File: src/rtl/spi_master_ctrl_if.sv
// Request/status handshake and SPI pin bundle between a requester, spi_master_ctrl and its slaves.
// The master modport is the controller's view; the slave modport is the environment's view.
interface spi_master_ctrl_if #(
  parameter int NUM_SLAVES = 2,
  parameter int SEL_W      = 1
);
  logic                  start;
  logic [SEL_W-1:0]      slave_sel;
  logic [7:0]            tx_data;
  logic [7:0]            rx_data;
  logic                  busy;
  logic                  done;
  logic                  err;
  logic [NUM_SLAVES-1:0] cs_n;
  logic                  sclk;
  logic                  mosi;
  logic                  miso;

  modport master (
    input  start, slave_sel, tx_data, miso,
    output rx_data, busy, done, err, cs_n, sclk, mosi
  );

  modport slave (
    output start, slave_sel, tx_data, miso,
    input  rx_data, busy, done, err, cs_n, sclk, mosi
  );
endinterface

File: src/rtl/spi_master_ctrl.sv
// SPI master (CPOL=0, CPHA=1, LSB first, 8-bit) sequencing one byte per start to a selected slave.
// Start-to-done is 18*CLK_DIV+1 cycles; start is only sampled while idle, so requests during a transfer are dropped.
module spi_master_ctrl #(
  parameter int NUM_SLAVES = 2,
  parameter int SEL_W      = 1,
  parameter int CLK_DIV    = 2
) (
  input  logic              clk,
  input  logic              reset,
  spi_master_ctrl_if.master bus
);

  localparam int                CNT_W     = $clog2(CLK_DIV + 1);
  localparam logic [CNT_W-1:0]  DIV_LAST  = CNT_W'(CLK_DIV - 1);
  localparam logic [CNT_W-1:0]  HOLD_LAST = CNT_W'(CLK_DIV);
  localparam logic [SEL_W:0]    SEL_LIMIT = (SEL_W + 1)'(NUM_SLAVES);

  typedef enum logic [1:0] {
    S_IDLE,
    S_SETUP,
    S_XFER,
    S_HOLD
  } state_t;

  state_t                r_state, w_state_nxt;
  logic [CNT_W-1:0]      r_cnt, w_cnt_nxt;
  logic [3:0]            r_bit_cnt, w_bit_cnt_nxt;
  logic [7:0]            r_tx_sh, w_tx_sh_nxt;
  logic [7:0]            r_rx_sh, w_rx_sh_nxt;
  logic [7:0]            r_rx_data, w_rx_data_nxt;
  logic                  r_busy, w_busy_nxt;
  logic                  r_done, w_done_nxt;
  logic                  r_err, w_err_nxt;
  logic [NUM_SLAVES-1:0] r_cs_n, w_cs_n_nxt;
  logic                  r_sclk, w_sclk_nxt;
  logic                  r_mosi, w_mosi_nxt;

  logic                  w_sel_ok;
  logic [NUM_SLAVES-1:0] w_cs_sel;
  logic                  w_div_wrap;

  assign w_sel_ok   = ({1'b0, bus.slave_sel} < SEL_LIMIT);
  assign w_cs_sel   = ~(NUM_SLAVES'(1) << bus.slave_sel);
  assign w_div_wrap = (r_cnt == DIV_LAST);

  always_ff @(posedge clk or negedge reset) begin
    if (!reset) begin
      r_state   <= S_IDLE;
      r_cnt     <= '0;
      r_bit_cnt <= '0;
      r_tx_sh   <= '0;
      r_rx_sh   <= '0;
      r_rx_data <= '0;
      r_busy    <= 1'b0;
      r_done    <= 1'b0;
      r_err     <= 1'b0;
      r_cs_n    <= '1;
      r_sclk    <= 1'b0;
      r_mosi    <= 1'b0;
    end else begin
      r_state   <= w_state_nxt;
      r_cnt     <= w_cnt_nxt;
      r_bit_cnt <= w_bit_cnt_nxt;
      r_tx_sh   <= w_tx_sh_nxt;
      r_rx_sh   <= w_rx_sh_nxt;
      r_rx_data <= w_rx_data_nxt;
      r_busy    <= w_busy_nxt;
      r_done    <= w_done_nxt;
      r_err     <= w_err_nxt;
      r_cs_n    <= w_cs_n_nxt;
      r_sclk    <= w_sclk_nxt;
      r_mosi    <= w_mosi_nxt;
    end
  end

  always_comb begin
    w_state_nxt   = r_state;
    w_cnt_nxt     = r_cnt;
    w_bit_cnt_nxt = r_bit_cnt;
    w_tx_sh_nxt   = r_tx_sh;
    w_rx_sh_nxt   = r_rx_sh;
    w_rx_data_nxt = r_rx_data;
    w_busy_nxt    = r_busy;
    w_done_nxt    = 1'b0;
    w_err_nxt     = 1'b0;
    w_cs_n_nxt    = r_cs_n;
    w_sclk_nxt    = r_sclk;
    w_mosi_nxt    = r_mosi;

    case (r_state)
      S_IDLE: begin
        if (bus.start) begin
          if (w_sel_ok) begin
            w_tx_sh_nxt   = bus.tx_data;
            w_rx_sh_nxt   = '0;
            w_cs_n_nxt    = w_cs_sel;
            w_busy_nxt    = 1'b1;
            w_sclk_nxt    = 1'b0;
            w_cnt_nxt     = '0;
            w_bit_cnt_nxt = '0;
            w_state_nxt   = S_SETUP;
          end else begin
            w_err_nxt = 1'b1;
          end
        end
      end

      S_SETUP: begin
        if (w_div_wrap) begin
          w_cnt_nxt   = '0;
          w_state_nxt = S_XFER;
        end else begin
          w_cnt_nxt = r_cnt + 1'b1;
        end
      end

      // Each half-period wrap is one SCLK edge: rising shifts out, falling samples in.
      S_XFER: begin
        if (w_div_wrap) begin
          w_cnt_nxt = '0;
          if (!r_sclk) begin
            w_sclk_nxt  = 1'b1;
            w_mosi_nxt  = r_tx_sh[0];
            w_tx_sh_nxt = {1'b0, r_tx_sh[7:1]};
          end else begin
            w_sclk_nxt    = 1'b0;
            w_rx_sh_nxt   = {bus.miso, r_rx_sh[7:1]};
            w_bit_cnt_nxt = r_bit_cnt + 1'b1;
            if (r_bit_cnt == 4'd7) begin
              w_state_nxt = S_HOLD;
            end
          end
        end else begin
          w_cnt_nxt = r_cnt + 1'b1;
        end
      end

      // Hold CS for CLK_DIV cycles after the last edge, then release in a separate done cycle.
      S_HOLD: begin
        if (r_cnt == HOLD_LAST) begin
          w_cnt_nxt     = '0;
          w_cs_n_nxt    = '1;
          w_busy_nxt    = 1'b0;
          w_done_nxt    = 1'b1;
          w_rx_data_nxt = r_rx_sh;
          w_mosi_nxt    = 1'b0;
          w_state_nxt   = S_IDLE;
        end else begin
          w_cnt_nxt = r_cnt + 1'b1;
        end
      end

      default: begin
        w_state_nxt = S_IDLE;
      end
    endcase
  end

  assign bus.rx_data = r_rx_data;
  assign bus.busy    = r_busy;
  assign bus.done    = r_done;
  assign bus.err     = r_err;
  assign bus.cs_n    = r_cs_n;
  assign bus.sclk    = r_sclk;
  assign bus.mosi    = r_mosi;

endmodule

File: src/flat_wrapper.sv
// flat-port wrapper written by rule: the top's interface ports become plain ports
module spi_master_ctrl_flat 
#(
  parameter int NUM_SLAVES = 2,
  parameter int SEL_W      = 1,
  parameter int CLK_DIV    = 2
)
  (clk, reset, bus_start, bus_slave_sel, bus_tx_data, bus_miso, bus_rx_data, bus_busy, bus_done, bus_err, bus_cs_n, bus_sclk, bus_mosi);
  spi_master_ctrl_if #(.NUM_SLAVES(NUM_SLAVES), .SEL_W(SEL_W)) bus_i ();
  input  logic clk;
  input  logic reset;
  input wire logic [$bits(bus_i.start)-1:0] bus_start;
  input wire logic [$bits(bus_i.slave_sel)-1:0] bus_slave_sel;
  input wire logic [$bits(bus_i.tx_data)-1:0] bus_tx_data;
  input wire logic [$bits(bus_i.miso)-1:0] bus_miso;
  output wire logic [$bits(bus_i.rx_data)-1:0] bus_rx_data;
  output wire logic [$bits(bus_i.busy)-1:0] bus_busy;
  output wire logic [$bits(bus_i.done)-1:0] bus_done;
  output wire logic [$bits(bus_i.err)-1:0] bus_err;
  output wire logic [$bits(bus_i.cs_n)-1:0] bus_cs_n;
  output wire logic [$bits(bus_i.sclk)-1:0] bus_sclk;
  output wire logic [$bits(bus_i.mosi)-1:0] bus_mosi;
  assign bus_i.start = bus_start;
  assign bus_i.slave_sel = bus_slave_sel;
  assign bus_i.tx_data = bus_tx_data;
  assign bus_i.miso = bus_miso;
  assign bus_rx_data = bus_i.rx_data;
  assign bus_busy = bus_i.busy;
  assign bus_done = bus_i.done;
  assign bus_err = bus_i.err;
  assign bus_cs_n = bus_i.cs_n;
  assign bus_sclk = bus_i.sclk;
  assign bus_mosi = bus_i.mosi;
  spi_master_ctrl #(.NUM_SLAVES(NUM_SLAVES), .SEL_W(SEL_W), .CLK_DIV(CLK_DIV)) u_core (.clk(clk), .reset(reset), .bus(bus_i));
endmodule
File: config.mk
export PLATFORM = ihp-sg13g2
export DESIGN_NAME = spi_master_ctrl_flat
export DESIGN_NICKNAME = d
export VERILOG_FILES = /design/src/rtl/spi_master_ctrl_if.sv /design/src/rtl/spi_master_ctrl.sv /design/src/flat_wrapper.sv
export SDC_FILE = /design/constraint.sdc
export NUM_CORES = 1
export LEC_CHECK = 0
export BUFFER_PORTS_ARGS = -buffer_cell sg13g2_buf_2
export CORE_MARGIN = 20
export CORE_UTILIZATION = 50
export DETAILED_ROUTE_END_ITERATION = 10
export PLACE_DENSITY = 0.76
export SETUP_SLACK_MARGIN = 0.15
export SYNTH_ARGS = -nofsm -noshare
export SYNTH_HDL_FRONTEND = slang
export SYNTH_SLANG_ARGS = --single-unit
File: constraint.sdc
create_clock -name clk -period 0.93 [get_ports clk]
set_input_delay 0.0465 -clock clk [delete_from_list [all_inputs] [get_ports clk]]
set_output_delay 0.0465 -clock clk [all_outputs]
set_load 0.01 [all_outputs]
==> key figures, run 1 <==
Status
  • Status: finished clean

Routing
  • Initial DRT Pass Iterations: 4
  • Vias post-DR: 1,411
  • 1st-iter DRT viols: 111
  • WL/cell: 23.3 µm
  • Routed WL: 5670 µm
  • Vias per inst: 5.78
  • DRC Markers: 0
  • Post-route ant nets: 0

Placed design
  • DP HPWL: 4110 µm
  • IO buf count: 26
  • Pre-CTS setup slack: -0.0247 ns
  • Placed Cells: 213
  • Placer Congestion: 0.487

Yosys
  • Area contributors post-synth: dfrbpq_1, mux2_1, o21ai_1
  • Avg Inst Size Synth: 18.8 µm²
  • Seq/Total Area, Yosys: 0.578
  • Synth cell count leaders: dfrbpq_1, mux2_1, o21ai_1
  • Top-count cell post-synth: dfrbpq_1
  • Top FF cell, synth: dfrbpq_1
  • Yosys top cell by area: dfrbpq_1
  • Synth Instances: 171
  • Synth warn: 1
  • Cell Area, Synth: 3220 µm²
  • Yosys cell types: 26
  • #FFs+latches synth: 38
  • Share of the synthesized area in the top cell type: 0.578
  • Syn_nets: 184

Timing
  • FMAX: 1090 MHz
  • Max-fanout violation count: 0
  • Worst hold slack: 0.0512 ns
  • Final Hold Viols: 0
  • Setup TNS: 0 ns
  • Final number of setup-violating endpoints: 0
  • RSZ-0062 raised after global routing: yes
  • Max-Slew Margin vs Limit: 0.911
  • Setup ws final: 0.0146 ns
  • Skew final: 0.00407 ns
  • Final worst path period share: 0.984
  • Worst slew pin tran: 0.224 ns
  • Fin crit period: 0.915 ns
  • Fin. max-slew vios: 0

Finish
  • Diodes inserted: 0
  • Area growth from synthesis to layout: 27.3%
  • # fillers: 272
  • Final Util: 0.681
  • Fraction of layout cells with a size suffix above 1: 0.340
  • Nets: 253
  • Layout Cells excl Fill: 244

Setup path
  • CP max stage delay: 0.21 ns
  • RR Endpoint: u_core.r_rx_sh[2]
  • Critical Path RT: 1.02 ns
  • Origin of the critical flop-to-flop path: u_core.r_cnt[0]
  • Slowest cell on the critical path: and3_2
  • Worst EP arrival: 1.00 ns
  • CP endpoint kind: flip-flop
  • Critical path class: reg2reg
  • Worst Path Max Fanout: 8
  • Critical Path End: u_core.r_rx_sh[2]
  • R2R Setup Slk: 0.01 ns
  • Worst Setup SP: u_core.r_cnt[0]
  • Worst-path cell chain: nor2b_2, and3_2, buf_8, nand2_2, o21ai_1
  • Startpoint types: flip-flop
  • R2r worst-path depth: 5

Min path
  • Hold Path Class: in2async

Run
  • Max Cap Violations: 0

Floorplan
  • # rows: 20
  • Initial Utilization: 0.535
  • Core footprint: 6020 µm²
  • Die Footprint: 14,500 µm²
  • DIE HEIGHT: 120 µm
  • Die W: 120 µm
  • Tap cells: 0
  • Ports: 28

Power
  • Pwr per Cell Area: 1500 nW/µm²
  • VDD IR max: 11,800 µV
  • Leak: 150 nW

Clock tree
  • Clk buf depth: 2
  • CTS tree: done
  • Clock latency on the worst-skew pair: 0.22 ns
  • CTS sink cnt: 38
  • H-tree levels: 3
  • CTS Root Cell: buf_4
  • Worst-path clk slew: 0.04 ns
  • CTS buffer count: 9

GRT
  • Total GRT Usage: 0.0584
  • GR Layer Usage Metal3: 0.0804
  • Metal4 Resource Use GR: 0
  • Busiest grt layer: Metal2
  • Remaining Overflow, GRT: 0
  • Grt Metal2 use: 0.164
  • Antenna violations before repair: 0
  • Largest net degree at the start of global routing: 9
  • Number of global-route vias before repair: 1,504
  • First-pass GRT wire length: 9150 µm
## power by group
| group | internal, mW | switching, mW |
|---|---|---|
| registers | 3.04 | 0.276 |
| clock network | 0.409 | 0.367 |
| logic | 1.14 | 0.892 |
| total | 4.60 | 1.54 |
## final cells by class
| cell class | instances | area [µm²] | area share |
|---|---|---|---|
| multi-input cells | 107 | 1270 | 0.309 |
| clock buffers | 13 | 160 | 0.0389 |
| clock inverters | 2 | 10.9 | 0.00265 |
| tie cells | 1 | 7.26 | 0.00177 |
| flip-flops and latches | 38 | 1870 | 0.456 |
| repair buffers | 66 | 691 | 0.169 |
| inverters | 17 | 94.3 | 0.0230 |
## flip-flops by register name, summed over array words and instances, names as in the netlist
register,cells
u_core.bus.rx_data,8
u_core.r_rx_sh,8
u_core.r_tx_sh,8
u_core.r_bit_cnt,4
u_core.bus.cs_n,2
u_core.r_cnt,2
u_core.r_state,2
u_core.bus.busy,1
u_core.bus.done,1
u_core.bus.mosi,1
u_core.bus.sclk,1
## worst max-delay path, delay by kind of cell, from the launching register on
| kind | cells | cell delay, ns |
|---|---|---|
| buffers and inverters | 1 | 0.10 |
| DFF | 1 | 0.20 |
| and+or+nand+nor | 3 | 0.44 |
| AOI/OAI and AO/OA | 1 | 0.05 |
## cell families after synthesis
kind of cell,share of synthesized area
compound gates,0.102
xor+xnor,0.00450
buf+inv,0.0512
flops,0.578
mux,0.130
other cells,0.00225
simple gates,0.133
## per-layer routing
metal   vias to the layer above  wire [µm]
Metal5                        -          0
Metal3                       34       2270
Metal4                        0        176
Metal1                      751          -
Metal2                      626       3230
## worst min path at each step
stage | end | slack, ns | cells past startpoint
final | u_core.r_bit_cnt[1] | 0.05 | 1
after global routing | u_core.r_bit_cnt[3] | 0.04 | 1
after CTS | u_core.r_bit_cnt[3] | 0.05 | 1
after detailed placement | u_core.bus.cs_n[0] | 0.21 | 2
after global placement | u_core.bus.cs_n[0] | 0.20 | 2
after floorplan | u_core.bus.cs_n[0] | 0.13 | 1
## repair_timing
action / in CTS / in global routing
hold endpoints to repair: 3 / 0
pin swaps: 9 / 7
hold buffers: 3 / 0
setup buffers: 12 / 1
gates resized for setup: 24 / 13
endpoints found under the setup margin: 36 / 38
## placed cells by master (no fill, tap or decap)
cell type,instances
inv_1,18
nand3_1,5
nor3_2,1
xnor2_1,1
o21ai_1,23
or4_1,1
and3_2,1
a22oi_1,1
buf_2,35
buf_8,7
nor3_1,2
dlygate4sd3_1,3
nand3b_1,2
mux2_1,23
nor2b_2,4
nand2_1,4
buf_1,24
nor2_2,5
inv_2,1
buf_4,10
and3_1,1
dfrbpq_2,5
tielo,1
and2_1,3
a21o_1,2
a21oi_2,1
nor2b_1,3
a221oi_1,1
nor2_1,4
nand2_2,11
nand2b_2,1
a21oi_1,6
and2_2,1
dfrbpq_1,33
## per-stage QoR
step	power, mW	instance area, µm²
global placement	4.99	3660
CTS	6.08	4050
detailed placement	5.07	3660
global route	6.45	4100
floorplan	4.47	3290
finish	6.13	4100
No activity file was read; power rests on OpenSTA's default activity.
==> run 2, diff against run 1 <==
BUFFER_PORTS_ARGS = not set   (was -buffer_cell sg13g2_buf_2)
CORE_UTILIZATION = 55   (was 50)
DONT_BUFFER_PORTS = 1   (was not set)
PLACE_DENSITY = 0.77   (was 0.76)
==> run 2 against run 1 <==
  * The flow now finishes with violations (negative hold slack, negative setup slack)
  * Sequential power rose by 2%
  * Core utilization is 3.5 points higher
  * Die area shrank 6.1%
  * Critical path depth is the same
  * Fmax down 7.1%
  * Via count shrank 0.50%
  * Flip-flop and latch count did not move
  * Non-clock buffer count shrank 28
==> key figures, run 2 (synthesized netlist as in run 1, its figures left out) <==
Power
  • Leak: 130 nW (was 150 nW)
  • Total power: 6.27 mW (was 6.13 mW)
  • VDD IR max: 5500 µV (was 11,800 µV)
  • Pwr per Cell Area: 1600 nW/µm² (was 1500 nW/µm²)

Clock tree
  • Worst-path clk slew: 0.05 ns (was 0.04 ns)
  • Clk buf depth: 2 (unchanged)
  • CTS tree: done (unchanged)
  • CTS sink cnt: 38 (unchanged)
  • CTS buffer count: 9 (unchanged)
  • CTS Root Cell: buf_4 (unchanged)
  • H-tree levels: 3 (unchanged)
  • Hold-fix buffers, CTS: 3 (unchanged)
  • Clock latency on the worst-skew pair: 0.22 ns (about the same)

Floorplan
  • Core footprint: 5480 µm² (was 6020 µm²)
  • Die Footprint: 13,600 µm² (was 14,500 µm²)
  • Initial Utilization: 0.588 (was 0.535)
  • DIE HEIGHT: 117 µm (was 120 µm)
  • Die W: 117 µm (was 120 µm)
  • Tap cells: 0 (unchanged)
  • Ports: 28 (unchanged)
  • # rows: 19 (was 20)

Timing
  • Worst hold slack: -0.0779 ns (was 0.0512 ns)
  • Worst slew pin tran: 0.148 ns (was 0.224 ns)
  • Fin. max-slew vios: 0 (unchanged)
  • Final Hold Viols: 39 (was 0)
  • Final worst path period share: 1.06 (was 0.984)
  • FMAX: 1020 MHz (was 1090 MHz)
  • Skew final: 0.00862 ns (was 0.00407 ns)
  • RSZ-0062 raised after global routing: yes (unchanged)
  • Max-Slew Margin vs Limit: 0.941 (was 0.911)
  • Max-fanout violation count: 0 (unchanged)
  • Setup ws final: -0.0549 ns (was 0.0146 ns)
  • Fin crit period: 0.985 ns (was 0.915 ns)
  • Final number of setup-violating endpoints: 9 (was 0)
  • Setup TNS: -0.142 ns (was 0 ns)

Setup path
  • RR Endpoint: u_core.r_bit_cnt[1] (was u_core.r_rx_sh[2])
  • Slowest cell on the critical path: dfrbpq_2 (was and3_2)
  • Worst-path cell chain: nor2b_2, buf_1, nand3_1, or4_1, nand3_1 (was nor2b_2, and3_2, buf_8, nand2_2, o21ai_1)
  • Worst path top cell family by delay: simple AND/OR/NAND/NOR gates (unchanged)
  • Startpoint types: flip-flop (unchanged)
  • Worst EP arrival: 1.08 ns (was 1.00 ns)
  • CP max stage delay: 0.22 ns (was 0.21 ns)
  • Origin of the critical flop-to-flop path: u_core.r_cnt[0] (unchanged)
  • R2R Setup Slk: -0.05 ns (was 0.01 ns)
  • Worst Path Max Fanout: 5 (was 8)
  • CP endpoint kind: flip-flop (unchanged)
  • Worst Path Buf+Inv: 1 (unchanged)
  • Critical Path RT: 1.03 ns (was 1.02 ns)
  • Most common cell on crit path: nand3_1
  • R2r worst-path depth: 5 (unchanged)
  • Critical path class: reg2reg (unchanged)

Finish
  • Nets: 225 (was 253)
  • Diodes inserted: 0 (unchanged)
  • Commonest non-fill, non-tap cells in the layout: dfrbpq_1, mux2_1, o21ai_1, buf_1, inv_1 (was buf_2, dfrbpq_1, buf_1, mux2_1, o21ai_1)
  • Area of the multi-input gates: 1280 µm² (was 1270 µm²)
  • Area growth from synthesis to layout: 21.8% (was 27.3%)
  • Register Area: 1870 µm² (unchanged)
  • Fraction of layout cells with a size suffix above 1: 0.269 (was 0.340)
  • Commonest non-fill, non-tap cell in the layout: dfrbpq_1 (was buf_2)
  • # fillers: 225 (was 272)

GRT
  • First-pass GRT wire length: 9210 µm (was 9150 µm)
  • Largest net degree at the start of global routing: 39 (was 9)
  • Total GRT Usage: 0.0609 (was 0.0584)
  • Antenna violations before repair: 0 (unchanged)
  • Remaining Overflow, GRT: 0 (unchanged)
  • Number of global-route vias before repair: 1,421 (was 1,504)

Routing
  • 1st-iter DRT viols: 107 (was 111)
  • Initial DRT Pass Iterations: 4 (unchanged)
  • Vias per inst: 6.50 (was 5.78)
  • Post-route ant nets: 0 (unchanged)
  • WL/cell: 29.4 µm (was 23.3 µm)
  • Vias post-DR: 1,404 (was 1,411)
  • DRC Markers: 0 (unchanged)
  • Routed WL: 6340 µm (was 5670 µm)

Min path
  • Hold Path Class: in2async (unchanged)

Placed design
  • DP HPWL: 3700 µm (was 4110 µm)
  • IO buf count: 0 (was 26)
  • Placer Congestion: 0.490 (was 0.487)

Run
  • Max Cap Violations: 0 (unchanged)

Status
  • Status: finished, violations left (was finished clean)
  • Violated checks: negative hold slack, negative setup slack
## run 2: worst max path at each step
stage	end	slack (ns)	startpoint	cells after the start
6_report	u_core.r_bit_cnt[1]	-0.05	u_core.r_cnt[0]	5
5_1_grt	u_core.r_bit_cnt[1]	-0.11	u_core.r_cnt[0]	5
4_1_cts	u_core.r_tx_sh[5]	0.01	u_core.r_cnt[0]	5
3_5_place_dp	u_core.r_rx_sh[4]	-0.01	u_core.r_cnt[0]	5
3_3_place_gp	u_core.r_rx_sh[6]	0.04	u_core.r_cnt[0]	5
2_1_floorplan	u_core.r_tx_sh[0]	-0.01	u_core.r_cnt[0]	4
## run 2: routing by layer
metal,wire length [µm],part of all wire,vias to the layer above,global-route usage
Metal5,4,0.00063,-,0
Metal4,209,0.033,2,0.00311
Metal3,2630,0.41,55,0.0885
Metal2,3500,0.55,654,0.162
Metal1,-,-,693,-
## run 2: per-stage QoR
| stage | util | instance area, µm² | hold WS [ns] | cells | worst slack, ns |
|---|---|---|---|---|---|
| finish | 0.716 | 3920 | -0.0779 | 216 | -0.0549 |
| global route | 0.716 | 3920 | -0.0906 | 216 | -0.108 |
| CTS | 0.684 | 3750 | -0.0553 | 208 | 0.0103 |
| detailed placement | 0.610 | 3340 | 0.138 | 182 | -0.0127 |
| global placement | 0.610 | 3340 | 0.132 | 182 | 0.0414 |
| floorplan | - | 3290 | 0.128 | 171 | -0.0135 |
## run 2: timing repair
item / CTS / global route
resized for setup: 25 / 24
setup buffers: 8 / 8
endpoints found under the setup margin: 35 / 38
hold endpoints to repair: 42 / 38
pin swaps: 12 / 11
## run 2: final cells by class
type,instances,area share
flip-flops and latches,38,0.477
multi-input cells,107,0.325
repair buffers,38,0.126
clock buffers,13,0.0407
inverters,17,0.0268
clock inverters,2,0.00277
tie cells,1,0.00185
## run 2: power by group
part	internal, mW	total, mW	switching (mW)
clock network	0.410	0.813	0.403
logic	1.16	2.08	0.921
registers	3.05	3.38	0.333
==> run 3, diff against run 2 <==
PLACE_DENSITY = not set   (was 0.77)
PLACE_DENSITY_LB_ADDON = 0.2   (was not set)
==> run 3 against run 2 <==
  * First-iteration DRC count shrank 31%
  * Die area is the same
  * Clock power shrank 5.2%
  * Power shrank 3.1%
  * Cell count grew 0.93%
  * Routed wire length shrank 16%
  * The flow finishes with violations (negative hold slack)
  * Global-route usage shrank 0.70 points
  * Hold slack is essentially flat
  * Largest power group unchanged
==> key figures, run 3 (synthesized netlist as in run 1, its figures left out) <==
Power
  • Leak: 127 nW (was 130 nW)
  • Total power: 6.08 mW (was 6.27 mW)
  • VDD IR max: 9390 µV (was 5500 µV)
  • Pwr per Cell Area: 1550 nW/µm² (was 1600 nW/µm²)

Timing
  • Setup ws final: 0.0187 ns (was -0.0549 ns)
  • Final Hold Viols: 38 (was 39)
  • Skew final: 0.00562 ns (was 0.00862 ns)
  • Final worst path period share: 0.980 (was 1.06)
  • Worst slew pin tran: 0.135 ns (was 0.148 ns)
  • FMAX: 1100 MHz (was 1020 MHz)
  • Max-Slew Margin vs Limit: 0.946 (was 0.941)
  • Final number of setup-violating endpoints: 0 (was 9)
  • Fin. max-slew vios: 0 (unchanged)
  • RSZ-0062 raised after global routing: yes (unchanged)
  • Fin crit period: 0.911 ns (was 0.985 ns)
  • Max-fanout violation count: 0 (unchanged)
  • Worst hold slack: -0.0778 ns (was -0.0779 ns)

Routing
  • 1st-iter DRT viols: 74 (was 107)
  • DRC Markers: 0 (unchanged)
  • Vias per inst: 6.02 (was 6.50)
  • Post-route ant nets: 0 (unchanged)
  • WL/cell: 24.5 µm (was 29.4 µm)
  • Routed WL: 5330 µm (was 6340 µm)
  • Initial DRT Pass Iterations: 4 (unchanged)
  • Vias post-DR: 1,313 (was 1,404)

Finish
  • Nets: 227 (was 225)
  • Fraction of layout cells with a size suffix above 1: 0.248 (was 0.269)
  • Commonest non-fill, non-tap cell in the layout: dfrbpq_1 (unchanged)
  • # fillers: 241 (was 225)
  • Diodes inserted: 0 (unchanged)
  • Area growth from synthesis to layout: 21.4% (was 21.8%)
  • Register Area: 1870 µm² (about the same)
  • Commonest non-fill, non-tap cells in the layout: dfrbpq_1, mux2_1, o21ai_1, buf_1, inv_1 (unchanged)
  • Area of the multi-input gates: 1250 µm² (was 1280 µm²)

Clock tree
  • Hold-fix buffers, CTS: 4 (was 3)
  • Worst-path clk slew: 0.04 ns (was 0.05 ns)
  • CTS tree: done (unchanged)
  • CTS sink cnt: 38 (unchanged)
  • H-tree levels: 3 (unchanged)
  • Clk buf depth: 2 (unchanged)
  • CTS Root Cell: buf_4 (unchanged)
  • CTS buffer count: 9 (unchanged)
  • Clock latency on the worst-skew pair: 0.22 ns (about the same)

Placed design
  • IO buf count: 0 (unchanged)
  • Pre-CTS setup slack: -0.0107 ns (was -0.0127 ns)
  • Placer Congestion: 0.482 (was 0.490)
  • DP HPWL: 3530 µm (was 3700 µm)

GRT
  • First-pass GRT wire length: 8240 µm (was 9210 µm)
  • Number of global-route vias before repair: 1,333 (was 1,421)
  • Antenna violations before repair: 0 (unchanged)
  • Largest net degree at the start of global routing: 39 (unchanged)
  • Remaining Overflow, GRT: 0 (unchanged)
  • Total GRT Usage: 0.0539 (was 0.0609)

Setup path
  • Worst Path Max Fanout: 8 (was 5)
  • CP endpoint kind: flip-flop (unchanged)
  • Worst EP arrival: 1.01 ns (was 1.08 ns)
  • Critical Path RT: 1.03 ns (about the same)
  • Startpoint types: flip-flop (unchanged)
  • Critical path class: reg2reg (unchanged)

Floorplan
  • Initial Utilization: 0.588 (unchanged)
  • # rows: 19 (unchanged)
  • Die Footprint: 13,600 µm² (unchanged)
  • Tap cells: 0 (unchanged)
  • Ports: 28 (unchanged)
  • Core footprint: 5480 µm² (unchanged)
  • DIE HEIGHT: 117 µm (unchanged)
  • Die W: 117 µm (unchanged)

Min path
  • Hold Path Class: in2async (unchanged)

Status
  • Violated checks: negative hold slack (was negative hold slack, negative setup slack)
  • Status: finished, violations left (unchanged)

Run
  • Max Cap Violations: 0 (unchanged)
run 3: changes by cell type in the layout (fill, tap and decap cells not counted), sizes merged:
cell / previous run / this run
buf: 48 / 49
dlygate4sd3: 3 / 4
run 3: final cells by class:
type                    count  area share
clock buffers              13      0.0408
clock inverters             2     0.00278
inverters                  17      0.0241
multi-input cells         107       0.319
flip-flops and latches     38       0.479
tie cells                   1     0.00186
repair buffers             40       0.132
run 3: per-stage QoR:
stage | TNS (ns) | cells | util | instance area (µm²)
after floorplan | -0.0948 | 171 | - | 3290
after global placement | 0 | 183 | 0.616 | 3380
after detailed placement | -0.0220 | 183 | 0.616 | 3380
after CTS | 0 | 210 | 0.682 | 3740
after global routing | -0.344 | 218 | 0.714 | 3910
final | 0 | 218 | 0.714 | 3910
run 3: routing by layer:
layer / part of all wire / vias to the layer above / wire length, µm / global-route usage
Metal1: - / 696 / - / -
Metal2: 0.55 / 589 / 2930 / 0.143
Metal3: 0.42 / 28 / 2230 / 0.0807
Metal4: 0.031 / 0 / 166 / 0
Metal5: 0 / - / 0 / 0
run 3: timing repair:
item / 4_1_cts / 5_1_grt
pin swaps: 6 / 13
setup buffers: 8 / 8
endpoints found under the setup margin: 34 / 35
resized for setup: 19 / 21
cloned: 0 / 0
endpoints found under the hold margin: 43 / 38
run 3: path summary, 6_finish.rpt:
| check | from | to | slack (ns) | cells after the start |
|---|---|---|---|---|
| hold / removal | reset | u_core.r_bit_cnt[0] | -0.08 | 0 |
| setup reg to reg | u_core.r_cnt[0] | u_core.r_tx_sh[4] | 0.02 | 5 |
| min in group clk | bus_start | u_core.r_bit_cnt[1] | 0.02 | 3 |
| max in group asynchronous | reset | u_core.r_rx_sh[0] | 0.97 | 0 |
| hold reg to reg | u_core.r_tx_sh[7] | u_core.r_tx_sh[7] | 0.29 | 2 |
| setup / recovery | u_core.r_cnt[0] | u_core.r_tx_sh[4] | 0.02 | 5 |
run 3: where the power goes:
group	switching, mW	internal, mW
clock network	0.362	0.409
registers	0.322	3.05
logic	0.810	1.12
total	1.49	4.58
run 3: critical path: stages (launching register included):
cell	delay [ns]
dfrbpq_2	0.20
nor2b_2	0.17
a21oi_2	0.10
nor2_2	0.07
buf_8	0.10
mux2_1	0.16
